`src/rtl/cook_timer_ctrl.sv`:
```
// cook_timer_ctrl
//   Kitchen countdown timer controller. The user sets MM:SS while idle,
//   starts and pauses the countdown, and hears an alarm for ALARM_SEC
//   seconds once the countdown reaches zero.
//
// Ports
//   clk          system clock, rising edge active
//   reset_p      asynchronous active-high reset
//   clk_sec      one-clk strobe, once per second
//   btn_start    start/pause toggle pulse (also silences the alarm)
//   btn_clear    abort pulse, zeroes the time
//   btn_inc_sec  seconds +1 while idle
//   btn_inc_min  minutes +1 while idle
//   sec1..min10  registered BCD remaining time MM:SS
//   state        registered state: IDLE=00 RUN=01 PAUSE=10 ALARM=11
//   running      registered, high in RUN
//   alarm        registered, high in ALARM
module cook_timer_ctrl #(
  parameter int ALARM_SEC = 5
) (
  input  logic       clk,
  input  logic       reset_p,
  input  logic       clk_sec,
  input  logic       btn_start,
  input  logic       btn_clear,
  input  logic       btn_inc_sec,
  input  logic       btn_inc_min,
  output logic [3:0] sec1,
  output logic [3:0] sec10,
  output logic [3:0] min1,
  output logic [3:0] min10,
  output logic [1:0] state,
  output logic       running,
  output logic       alarm
);

  typedef enum logic [1:0] {
    IDLE  = 2'b00,
    RUN   = 2'b01,
    PAUSE = 2'b10,
    ALARM = 2'b11
  } state_t;

  // Counter value seen on the strobe that ends the alarm.
  localparam logic [3:0] ALARM_LAST = 4'(ALARM_SEC - 1);

  state_t     state_q, state_d;
  logic [3:0] sec1_q, sec1_d;
  logic [3:0] sec10_q, sec10_d;
  logic [3:0] min1_q, min1_d;
  logic [3:0] min10_q, min10_d;
  logic [3:0] cnt_q, cnt_d;
  logic       running_q, running_d;
  logic       alarm_q, alarm_d;

  logic time_zero;
  logic time_one;

  // Increment a two-digit BCD field 00..59, wrapping 59 -> 00.
  function automatic logic [7:0] bcd_inc59(input logic [3:0] tens,
                                           input logic [3:0] ones);
    logic [3:0] t;
    logic [3:0] o;
    t = tens;
    o = ones;
    if (o == 4'd9) begin
      o = 4'd0;
      t = (t == 4'd5) ? 4'd0 : t + 4'd1;
    end else begin
      o = o + 4'd1;
    end
    return {t, o};
  endfunction

  assign time_zero = (min10_q == 4'd0) && (min1_q == 4'd0) &&
                     (sec10_q == 4'd0) && (sec1_q == 4'd0);
  assign time_one  = (min10_q == 4'd0) && (min1_q == 4'd0) &&
                     (sec10_q == 4'd0) && (sec1_q == 4'd1);

  always_comb begin
    state_d = state_q;
    sec1_d  = sec1_q;
    sec10_d = sec10_q;
    min1_d  = min1_q;
    min10_d = min10_q;
    cnt_d   = cnt_q;

    if (btn_clear) begin
      state_d = IDLE;
      sec1_d  = 4'd0;
      sec10_d = 4'd0;
      min1_d  = 4'd0;
      min10_d = 4'd0;
      cnt_d   = 4'd0;
    end else begin
      case (state_q)
        IDLE: begin
          // A start pulse owns the cycle even when it is refused at 00:00.
          if (btn_start) begin
            if (!time_zero) state_d = RUN;
          end else begin
            if (btn_inc_sec) {sec10_d, sec1_d} = bcd_inc59(sec10_q, sec1_q);
            if (btn_inc_min) {min10_d, min1_d} = bcd_inc59(min10_q, min1_q);
          end
        end
        RUN: begin
          if (btn_start) begin
            state_d = PAUSE;
          end else if (clk_sec) begin
            // RUN is only ever held with a nonzero time, so min10 cannot underflow.
            if (sec1_q != 4'd0) begin
              sec1_d = sec1_q - 4'd1;
            end else begin
              sec1_d = 4'd9;
              if (sec10_q != 4'd0) begin
                sec10_d = sec10_q - 4'd1;
              end else begin
                sec10_d = 4'd5;
                if (min1_q != 4'd0) begin
                  min1_d = min1_q - 4'd1;
                end else begin
                  min1_d  = 4'd9;
                  min10_d = min10_q - 4'd1;
                end
              end
            end
            if (time_one) begin
              state_d = ALARM;
              cnt_d   = 4'd0;
            end
          end
        end
        PAUSE: begin
          if (btn_start) state_d = RUN;
        end
        ALARM: begin
          if (btn_start) begin
            state_d = IDLE;
            cnt_d   = 4'd0;
          end else if (clk_sec) begin
            if (cnt_q == ALARM_LAST) begin
              state_d = IDLE;
              cnt_d   = 4'd0;
            end else begin
              cnt_d = cnt_q + 4'd1;
            end
          end
        end
        default: state_d = IDLE;
      endcase
    end

    running_d = (state_d == RUN);
    alarm_d   = (state_d == ALARM);
  end

  always_ff @(posedge clk or posedge reset_p) begin
    if (reset_p) begin
      state_q   <= IDLE;
      sec1_q    <= 4'd0;
      sec10_q   <= 4'd0;
      min1_q    <= 4'd0;
      min10_q   <= 4'd0;
      cnt_q     <= 4'd0;
      running_q <= 1'b0;
      alarm_q   <= 1'b0;
    end else begin
      state_q   <= state_d;
      sec1_q    <= sec1_d;
      sec10_q   <= sec10_d;
      min1_q    <= min1_d;
      min10_q   <= min10_d;
      cnt_q     <= cnt_d;
      running_q <= running_d;
      alarm_q   <= alarm_d;
    end
  end

  assign sec1    = sec1_q;
  assign sec10   = sec10_q;
  assign min1    = min1_q;
  assign min10   = min10_q;
  assign state   = state_q;
  assign running = running_q;
  assign alarm   = alarm_q;

endmodule

```
`config.mk`:
```
export PLATFORM = ihp-sg13g2
export DESIGN_NAME = cook_timer_ctrl
export DESIGN_NICKNAME = d
export VERILOG_FILES = /design/src/rtl/cook_timer_ctrl.sv
export SDC_FILE = /design/constraint.sdc
export NUM_CORES = 1
export LEC_CHECK = 0
export BUFFER_PORTS_ARGS = -buffer_cell sg13g2_buf_2
export CAP_MARGIN = 20
export CORE_MARGIN = 18
export CORE_UTILIZATION = 63
export CTS_BUF_LIST = sg13g2_buf_16
export CTS_CLUSTER_DIAMETER = 50
export DETAILED_ROUTE_END_ITERATION = 8
export PLACE_DENSITY_LB_ADDON = 0.2
export SLEW_MARGIN = 20
export SYNTH_ARGS = -nofsm -noshare
export SYNTH_HDL_FRONTEND = slang
export SYNTH_SLANG_ARGS = --single-unit
export TNS_END_PERCENT = 1
```
`constraint.sdc`:
```
create_clock -name clk -period 3.8 [get_ports clk]
set_clock_uncertainty 0.2 [all_clocks]
set_input_delay 0 -clock clk [delete_from_list [all_inputs] [get_ports clk]]
set_output_delay 0 -clock clk [all_outputs]
set_load 0.05 [all_outputs]
```
Word-level counts from Yosys, hierarchy flattened
Index checks and enable logic that the tools add are counted.
W data, S select, Z words.
{"block": "word_totals", "elab_cells": 117, "ramBits": 0, "mem_count": 0, "mem_bits_ro": 0, "register_bits": 24, "latch_bits": 0}
{"block": "classes", "n_reduce_logical": 19, "n_eq_ne": 23, "multipliers": 0, "shifts": 0, "div_mod_pow": 0, "n_lt_le_gt_ge": 0, "addsub": 9, "bitwise": 0, "muxes": 58}
{"cell": "$mux W4", "n": 42}
{"cell": "$pmux W4 S2", "n": 5}
{"cell": "$ne A3 B3 Y1 const B", "n": 11}
{"cell": "$add A4 B1 Y4 const B", "n": 5}
{"cell": "$mux W2", "n": 10}
{"cell": "$logic_not A4 Y1", "n": 4}
{"cell": "$sub A4 B1 Y4 const B", "n": 4}
{"cell": "$reduce_and A7 Y1", "n": 2}
{"cell": "$eq A4 B3 Y1 const B", "n": 3}
{"cell": "$reduce_bool A4 Y1", "n": 3}
{"cell": "$reduce_and A5 Y1", "n": 2}
{"cell": "$reduce_and A9 Y1", "n": 1}
{"cell": "$eq A4 B4 Y1 const B", "n": 2}
{"cell": "$pmux W2 S4", "n": 1}
{"cell": "$eq A2 B2 Y1 const B", "n": 3}
{"cell": "$reduce_bool A3 Y1", "n": 2}
{"cell": "$eq A2 B1 Y1 const B", "n": 2}
{"cell": "$eq A4 B1 Y1 const B", "n": 1}
{"cell": "$logic_and A1 B1 Y1", "n": 4}
{"cell": "$ne A4 B4 Y1 const B", "n": 1}
{"cell": "$logic_not A2 Y1", "n": 1}

Logic depth before layout (Yosys ltp)
Gate-level depths: netlist of run 1.
{"block": "depth", "ltp_word": 10, "ltp_mapped": 8, "mapped_depth_nobuf": 5}

Worst setup path before layout of run 1
No wires, ideal clock.
{"block": "synth_timing", "kind": "reg-to-reg", "from": "reg state_q[1] (netlist: state[1])", "to": "reg min10_q[3] (netlist: min10[3])", "setup_ns": 0.118, "arrival_time_ns": 1.167, "slack_ns": 2.315, "period_less_slack_ns": 1.485, "path_stages_with_launch": 8, "cell_sequence": "dfrbpq_1 -> buf_4 -> nand2b_1 -> buf_2 -> a21oi_2 -> nor4_2 -> o21ai_1 -> mux2_1"}
{"block": "synth_via", "elab_chain_cells": 3, "word_cells_on_any_way": 14, "classes_between": "9 x eq/ne; 2 x mux; 3 x reduce/logical"}
{"item": "start: declaration", "line_no": "47", "source": "state_t state_q, state_d;"}
{"item": "start signal: assignment", "line_no": "168", "source": "state_q <= state_d;"}
{"item": "$eq A2 B1 Y1 or $logic_not A2 Y1 (tied branches)", "line_no": "96", "source": "case (state_q)"}
{"item": "$ne A3 B3 Y1 (no line), or another cell as far along"}
{"item": "$reduce_and A9 Y1 (no line) or $mux W4 (tied branches)"}
{"item": "end signal: assignment", "line_no": "172", "source": "min10_q <= min10_d;"}
{"item": "end: declaration", "line_no": "51", "source": "logic [3:0] min10_q, min10_d;"}
Several ways; a longest one is shown, not always the timed one.
A chain may end at the register's enable or synchronous reset.

Worst setup path in the final report of run 1
{"block": "layout_timing", "from": "reg state_q[0] (netlist: state[0])", "to": "reg sec10_q[2] (netlist: sec10[2])"}
{"block": "layout_via", "elab_chain_cells": 3, "word_cells_on_any_way": 12, "classes_between": "7 x eq/ne; 2 x mux; 3 x reduce/logical"}
{"item": "$eq A2 B1 Y1 or $logic_not A2 Y1 (tied branches)", "line_no": "96"}
{"item": "$ne A3 B3 Y1 (no line), or another cell as far along"}
{"item": "$reduce_and A7 Y1 (no line) or $mux W4 (tied branches)"}
{"item": "end signal: assignment", "line_no": "161", "source": "sec10_q <= 4'd0;"}
{"item": "end signal: assignment", "line_no": "170", "source": "sec10_q <= sec10_d;"}
{"item": "end: declaration", "line_no": "49", "source": "logic [3:0] sec10_q, sec10_d;"}
Several ways; a longest one is shown, not always the timed one.

==> results of run 1 <==
## layout make-up
type	count	share of cell area (%)
Clock buffer	5	5.94
Inverter	12	1.71
Multi-Input combinational cell	182	48.7
Sequential cell	24	30.8
Timing Repair Buffer	56	12.8
## layer usage
metal / up-vias / part of all wire (%) / wire (um)
Metal5: - / 0 / 0
Metal4: 0 / 5.1 / 318
Metal3: 62 / 42 / 2650
Metal2: 808 / 53 / 3310
Metal1: 939 / - / -
## sequential cells by signal, indices dropped and copies added (netlist names)
name and flops:
sec10 4, min10 4, alarm 1, cnt_q 4, state 2, running 1
sec1 4, min1 4
## what timing repair did
item / in CTS / in global routing
setup buffers: 0 / 0
endpoints found under the hold margin: 10 / 0
hold buffers: 4 / 0
## worst max-delay path, cell delays in order (launching register included)
cell      delay, ps
dfrbpq_1        190
buf_1           160
buf_1           170
nor2b_1         220
buf_1           210
nor3_1           70
and3_1          100
o21ai_1         110
nand3_1          80
## stage by stage
stage          cells  hold WS [ps]
6_report         279           125
5_1_grt          279           147
4_1_cts          279           117
3_5_place_dp     270         -12.3
3_3_place_gp     270         -11.7
2_1_floorplan    232         -67.2
## cell usage after synthesis, drive strengths merged
library cell  count
dfrbpq           24
or3               4
xnor2             8
mux4              1
inv              12
and4              2
and2              8
a21o              3
a22oi             3
buf              14
a221oi            5
nand2             9
nand4             5
nor2             18
nand2b           11
nor2b            11
a21oi            15
nor4              9
o21ai            22
nand3b            1
or4               2
nand3            16
mux2              3
and3              4
or2               7
xor2              1
nor3             14
## how the worst max path moves through the flow
stage	cells past startpoint	to	slack [ps]
floorplan	7	min10[3]	2320
global placement	7	min1[3]	2250
detailed placement	8	sec10[2]	2230
CTS	8	sec10[2]	2190
global route	8	sec10[2]	2060
finish	8	sec10[2]	2150
## power breakdown
group / switching (uW) / total [uW] / internal (uW)
Sequential: 15.1 / 399 / 383
Combinational: 202 / 314 / 111
Clock: 72.1 / 264 / 191
## cells by family after synthesis
logic type | count (synthesis)
buf+inv | 26
flops | 24
simple gates | 121
xor+xnor | 9
compound gates | 48
mux | 4
==> results.json, run 1 <==
{
  "yosysUniqueCellTypes": 32,
  "ys_ff_latch": 24,
  "n_antenna_cell": 0,
  "multi_input_area_um2": 1860,
  "critPathCaptureType": "flip-flop",
  "die-width_um": 108,
  "start_util_pct": 66.9,
  "die_area_um2": 11600,
  "fin_nets": 288,
  "setup_slack_ps": 2150,
  "synth_comb_area_leader": "simple AND/OR/NAND/NOR gates",
  "r2r_cells": 8,
  "setup_viol": 0,
  "seqCellArea_um2": 1180,
  "p_total_uw": 976,
  "clock_sinks": 24,
  "worstSetupPathType": "flip-flop to flip-flop",
  "synthTopCellsByArea": "dfrbpq_1 36%, o21ai_1 6.2%, nand3_1 4.5%, nor2_1 4.0%, a21oi_1 3.9%",
  "avgSynthCellArea_um2": 13.9,
  "max_slew.worst_pin.slew_ps": 312,
  "grt_use_metal3_pct": 11.4,
  "n_tap_cell": 0,
  "final_cell_area_um2": 3820,
  "power.leakage_uw": 0.0854,
  "synth-compound-area-share_pct": 15.0,
  "yosysWarnings": 1,
  "clk_latency_ps": 130,
  "place_congestion": 0.477,
  "drcViolationCount": 0,
  "ctsResizeCount": 0,
  "power_density_nw_per_um2": 256,
  "vias": 1809,
  "finalHoldViolCount": 0,
  "drtPass1Iterations": 4,
  "clockRootBuffer": "buf_16",
  "grt_pass1_wl_um": 10500,
  "place_ws_ps": 2230,
  "ant_nets": 0,
  "rows": 18,
  "tns_ps": 0,
  "startpoint": "state[0]",
  "syn_inst": 232,
  "num-fill-cells": 225,
  "final_cell_mix": "26 x buf_2, 26 x buf_1, 24 x dfrbpq_1",
  "top_usage_layer": "Metal2",
  "dpl-instance-area_um2": 3520,
  "r2r_start": "state[0]",
  "netlist_area_um2": 3230,
  "ys_seq_area_share_pct": 36.4,
  "h-tree-depth": 2,
  "grt_max_degree": 9,
  "port_buffers": 26,
  "grtUsagemetal4_pct": 0.212,
  "grt_overflow": 0,
  "synth.top_cell.area_share_pct": 36.4,
  "synth-simple-area-share_pct": 35.6,
  "hpwl_um": 4580,
  "gr-usage-all-layers_pct": 8.03,
  "core_um2": 4830,
  "grt_setup_unrepaired": "false",
  "min-delay-start": "min1[1]",
  "clk_pin_slew_worst_paths_ps": 20,
  "ios": 27,
  "clock.fmax_mhz": 607,
  "utilization_pct": 78.9,
  "synthMuxAreaShare_pct": 2.86,
  "metal2_usage_pct": 21.8,
  "vias_per_cell": 6.48,
  "drt-initial-drc-count": 199,
  "r2r_slack_ps": 2150,
  "min_path_cells": 2,
  "grt_pass1_vias": 1756,
  "cts_tree": "built",
  "relSlewSlack_pct": 87.6,
  "period_needed_ps": 1650,
  "antenna_found_initial": 0,
  "worstPathMaxFanout": 8,
  "synth_xor_area_share_pct": 4.04,
  "worstPathArrival_ps": 1460,
  "cts_buffers": 5,
  "syn-num-nets": 239,
  "status": "finished clean",
  "worstPathRequired_ps": 3610,
  "vdd_drop_max_mv": 4.69,
  "reg2reg_to": "sec10[2]",
  "die_h_um": 108,
  "crit_path_start_kind": "flip-flop",
  "drive_above_1_share_pct": 12.2,
  "syn_to_final_growth_pct": 18.0,
  "hold_path_end": "min1[1]",
  "slew_violations": 0,
  "routed_wl_um": 6280,
  "routedWlPerCell_um": 22.5,
  "drv_fanout": 0,
  "hold_class": "flip-flop to flip-flop",
  "maxCapViolCount": 0,
  "clockBufferDepth": 2,
  "finalCritPeriodShare_pct": 43.4,
  "synth_top_cell_by_area": "dfrbpq_1"
}
Power figures use the tool's default switching activity.
==> inputs of run 2 (changes only) <==
- ABC_AREA: default -> 1
- CORE_UTILIZATION: 63 -> 57
- clock period: 3.8 -> 1.6 ns (I/O delays scaled with it)
==> run 2 against run 1 <==
  * Combinational power grew 76%
  * Flip-flop and latch count is the same
  * Core utilization shrank 6.2 points
  * Final cell count grew 1.4%
  * Synthesized cell count grew 3.9%
  * Design area shrank 7.3%
  * Largest cell class unchanged
  * Largest power group unchanged
==> results.json, run 2 <==
{
  "place_congestion": 0.505,
  "worstPathMaxFanout": 6,
  "synth_top_cell_by_area": "dfrbpq_1",
  "finalHoldViolCount": 0,
  "fin_cells": 283,
  "yosysMostFrequentCell": "nand2_1",
  "crit_path_start_kind": "input port",
  "critPathCaptureType": "flip-flop",
  "clk_pin_slew_worst_paths_ps": 20,
  "period_needed_ps": 1380,
  "synth_xor_area_share_pct": 3.92,
  "netlist_area_um2": 2960,
  "rows": 18,
  "layout_commonest_cell": "nand2_1",
  "p_total_uw": 2170,
  "power.leakage_uw": 0.103,
  "routed_wl_um": 5650,
  "relSlewSlack_pct": 91.5,
  "clock.fmax_mhz": 723,
  "h-tree-depth": 2,
  "multi_input_area_um2": 1580,
  "grt_pass1_wl_um": 9720,
  "grt_use_metal3_pct": 11.1,
  "synth.top_cell.area_share_pct": 39.7,
  "final_cell_mix": "50 x nand2_1, 34 x nor2_1, 30 x inv_1",
  "grt_overflow": 0,
  "vdd_drop_max_mv": 3.82,
  "avgSynthCellArea_um2": 12.3,
  "synth-main-ff-cell": "dfrbpq_1",
  "drt-initial-drc-count": 80,
  "start_util_pct": 60.8,
  "grt_max_degree": 9,
  "die-width_um": 108,
  "synthTopCellsByCount": "50 x nand2_1, 34 x nor2_1, 30 x inv_1",
  "port_buffers": 26,
  "place_ws_ps": 230,
  "ant_nets": 0,
  "routedWlPerCell_um": 20.0,
  "maxCapViolCount": 0,
  "hold_buffers": 4,
  "die_h_um": 108,
  "clockRootBuffer": "buf_16",
  "n_tap_cell": 0,
  "vias": 1692,
  "fin_nets": 292,
  "hold_class": "input port to flip-flop",
  "n_antenna_cell": 0,
  "cts_tree": "built",
  "synth-compound-area-share_pct": 10.6,
  "grt_pass1_vias": 1680,
  "setup_viol": 0,
  "dp_cells": 274,
  "clockBufferDepth": 2,
  "num-fill-cells": 248,
  "ys_ff_latch": 24,
  "drive_above_1_share_pct": 15.5,
  "metal2_usage_pct": 19.0,
  "worstPathRequired_ps": 1400,
  "top_usage_layer": "Metal2",
  "yosysUniqueCellTypes": 21,
  "clock_sinks": 24,
  "tns_ps": 0,
  "synthMuxAreaShare_pct": 0,
  "worstSetupPathType": "input port to flip-flop",
  "grt_setup_unrepaired": "false",
  "core_um2": 4870,
  "yosysWarnings": 1,
  "seqCellArea_um2": 1180,
  "power_density_nw_per_um2": 613,
  "antenna_found_initial": 0,
  "drtPass1Iterations": 4,
  "ios": 27,
  "utilization_pct": 72.7,
  "status": "finished clean",
  "synth_comb_area_leader": "simple AND/OR/NAND/NOR gates",
  "syn_to_final_growth_pct": 19.6,
  "syn_inst": 241,
  "drv_fanout": 0,
  "ys_seq_area_share_pct": 39.7,
  "gr-usage-all-layers_pct": 7.25,
  "synthTopCellsByArea": "dfrbpq_1 40%, nand2_1 12%, nor2_1 8.3%, nand3_1 7.1%, o21ai_1 6.1%",
  "setup_slack_ps": 217,
  "syn-num-nets": 248,
  "finalCritPeriodShare_pct": 86.5,
  "worstPathArrival_ps": 1180,
  "drcViolationCount": 0,
  "clk_latency_ps": 130,
  "cts_setup_buffers": 0,
  "hpwl_um": 4400,
  "slew_violations": 0,
  "die_area_um2": 11700,
  "grtUsagemetal4_pct": 0,
  "vias_per_cell": 5.98,
  "max_slew.worst_pin.slew_ps": 213,
  "cts_buffers": 5,
  "ctsResizeCount": 0,
  "synth-simple-area-share_pct": 39.0
}
-- run 2: changes by cell type after synthesis, moves of 5 or more --
cell,change
buf_1,-5
nand2_2,+5
buf_2,-5
a221oi_1,-5
nor2b_1,-8
inv_1,+18
nand2b_1,-6
nor3_1,-6
nor4_1,-6
nand3_1,+7
and2_1,-8
nand2_1,+41
or2_1,-7
nor2_1,+16
-- run 2: power breakdown --
group,total [uW],internal [uW],switching [uW]
clock network,632,455,178
logic,554,185,369
registers,985,917,67.6
-- run 2: per-stage QoR --
| stage | cell area [um^2] | hold WS [ps] |
|---|---|---|
| 6_report | 3540 | 17.9 |
| 5_1_grt | 3540 | 86.6 |
| 4_1_cts | 3540 | 18.5 |
| 3_5_place_dp | 3250 | -40.5 |
| 3_3_place_gp | 3250 | -47.2 |
| 2_1_floorplan | 2960 | -44.5 |
-- run 2: cell families after synthesis --
group                     Yosys count
AOI/OAI and AO/OA                  34
xor gates and xnor gates            8
buffers and inverters              35
DFF                                24
and+or+nand+nor                   140
-- run 2: path summary, 6_finish.rpt --
kind                       slack (ps)  endpoint  cells past startpoint         from
hold / removal                     20  sec10[0]                      5  btn_inc_sec
setup / recovery                  220  sec10[3]                      9    btn_start
min in group asynchronous         360  cnt_q[3]                      3      reset_p
setup reg to reg                  230  sec10[3]                      7      sec1[0]
hold reg to reg                   110  cnt_q[1]                      2     cnt_q[1]
max in group asynchronous         560   sec1[0]                      4      reset_p
-- run 2: layer usage --
| layer | vias to the layer above | part of all wire, % | wire length, um |
|---|---|---|---|
| Metal5 | - | 0 | 0 |
| Metal2 | 770 | 52 | 2930 |
| Metal3 | 35 | 44 | 2510 |
| Metal4 | 0 | 3.7 | 210 |
| Metal1 | 887 | - | - |
-- run 2: cell type report --
type	count	share of cell area [%]
timing repair buffer	39	10.4
sequential	24	33.2
clock buffer	5	6.41
multi-input combinational	182	44.8
inverter	33	5.23
-- run 2: worst max-delay path: stages --
cell and delay [ps]:
dlygate4sd3_1 360, buf_2 100, nor2_1 60, nand2_1 80, a21oi_1 100, nand3_1 180, nand2_1 160, nand3_1 100
o21ai_1 50
==> inputs of run 3 (changes only) <==
- GPL_TIMING_DRIVEN: default -> 0
==> run 3 against run 2 <==
  * Clock power barely moved
  * Global-route usage fell by 0.49 points
  * Setup slack got worse by 58 ps
  * Register-to-register slack got worse by 70 ps
  * Wire length fell by 2.5%
  * Critical path depth rose by 1
  * Non-clock buffer count did not move
  * Maximum frequency fell by 4.0%
  * Hold slack got worse by 13 ps
  * Clock-buffer cell count did not move
  * Combinational power barely moved
  * Critical path type is now flip-flop to flip-flop
  * Critical endpoint is now min10[1]
==> results.json, run 3 (synthesis results as in run 2) <==
{
  "antenna_found_initial": 0,
  "final_cell_mix": "50 x nand2_1, 33 x nor2_1, 30 x inv_1",
  "clockRootBuffer": "buf_16",
  "maxCapViolCount": 0,
  "relSlewSlack_pct": 90.9,
  "critPathCaptureType": "flip-flop",
  "routedWlPerCell_um": 19.5,
  "n_antenna_cell": 0,
  "start_util_pct": 60.8,
  "slew_violations": 0,
  "grt_overflow": 0,
  "drt-initial-drc-count": 100,
  "finalCritPeriodShare_pct": 90.1,
  "drcViolationCount": 0,
  "layout_commonest_cell": "nand2_1",
  "crit_slowest_cell": "dfrbpq_2",
  "grt_max_degree": 9,
  "syn_to_final_growth_pct": 19.7,
  "clockBufferDepth": 2,
  "max_slew.worst_pin.slew_ps": 228,
  "finalHoldViolCount": 0,
  "clock_sinks": 24,
  "drive_above_1_share_pct": 16.6,
  "tns_ps": 0,
  "h-tree-depth": 2,
  "die_h_um": 108,
  "drv_fanout": 0,
  "rows": 18,
  "hpwl_um": 4220,
  "p_total_uw": 2170,
  "vias": 1666,
  "cts_buffers": 5,
  "grt_setup_unrepaired": "false",
  "hold_class": "input port to flip-flop",
  "die-width_um": 108,
  "utilization_pct": 72.8,
  "place_congestion": 0.502,
  "status": "finished clean",
  "fin_nets": 292,
  "n_tap_cell": 0,
  "clk_latency_ps": 130,
  "die_area_um2": 11700,
  "ant_nets": 0,
  "clk_pin_slew_worst_paths_ps": 20,
  "period_needed_ps": 1440,
  "grt_pass1_wl_um": 9140,
  "critical-path-max-stage-delay_ps": 230,
  "cts_tree": "built",
  "power.leakage_uw": 0.106,
  "worstPathArrival_ps": 1240,
  "setup_slack_ps": 159,
  "vias_per_cell": 5.89,
  "crit_chain": "inv_2, nor2_2, buf_4, inv_2, buf_1, nor2_2, a21oi_1, a21oi_1, nand2_1, o21ai_1",
  "grt_pass1_vias": 1656,
  "ios": 27,
  "place_ws_ps": 9.42,
  "vdd_drop_max_mv": 6.60,
  "crit_path_start_kind": "flip-flop",
  "drtPass1Iterations": 4,
  "power_density_nw_per_um2": 612,
  "worstSetupPathType": "flip-flop to flip-flop",
  "routed_wl_um": 5510,
  "setup_viol": 0,
  "gr-usage-all-layers_pct": 6.76,
  "port_buffers": 26,
  "clock.fmax_mhz": 694,
  "worstPathMaxFanout": 8,
  "core_um2": 4870,
  "worstPathRequired_ps": 1400
}
run 3: cell types whose count changed in the layout (fill, tap and decap cells not counted), sizes merged:
cell and change:
buf +1, dlygate4sd3 -1
run 3: per-layer routing:
metal	share of wire (%)	GRT usage [%]	wire (um)
Metal2	50	16.1	2740
Metal5	0	0	0
Metal4	4.0	0.121	223
Metal3	46	11.4	2550
run 3: repair_timing:
action                                 4_1_cts  5_1_grt
resized for setup                            1        3
setup endpoints to repair                    1        1
endpoints found under the hold margin        7        0
hold buffers                                 3        0
setup buffers                                0        0
run 3: area by class of cell:
type,instances,area [um^2]
timing repair buffer,37,350
fill,234,1320
inverter,33,185
sequential,24,1180
buffer,2,14.5
clock buffer,5,227
multi-input combinational,182,1590
run 3: worst max-delay path: cells and delay by family, from the launching register on:
family                 cells  cell delay, ps
DFF                        1             230
buffers and inverters      4             400
AOI/OAI and AO/OA          3             190
and+or+nand+nor            3             280
run 3: stage by stage:
| step | instances | area (um^2) | hold WS [ps] |
|---|---|---|---|
| detailed placement | 275 | 3250 | 42.9 |
| finish | 283 | 3540 | 5.19 |
| global route | 283 | 3540 | 50.5 |
| CTS | 283 | 3530 | 2.34 |
| floorplan | 241 | 2960 | -44.5 |
| global placement | 267 | 3200 | 74.9 |
run 3: power by group:
group | internal [uW] | total (uW) | switching (uW)
clock network | 455 | 631 | 177
registers | 918 | 984 | 66.2
logic | 184 | 553 | 369
total | 1560 | 2170 | 612
run 3: final timing paths:
path | start | slack (ps) | cells after the start | to
worst max-delay path | state[0] | 160 | 10 | min10[1]
worst min-delay path | btn_inc_sec | 5 | 5 | sec10[0]
worst max register to register | state[0] | 160 | 10 | min10[1]
worst min register to register | cnt_q[3] | 110 | 2 | cnt_q[3]
max in group asynchronous | reset_p | 850 | 4 | min10[2]
min in group asynchronous | reset_p | 60 | 3 | min1[1]
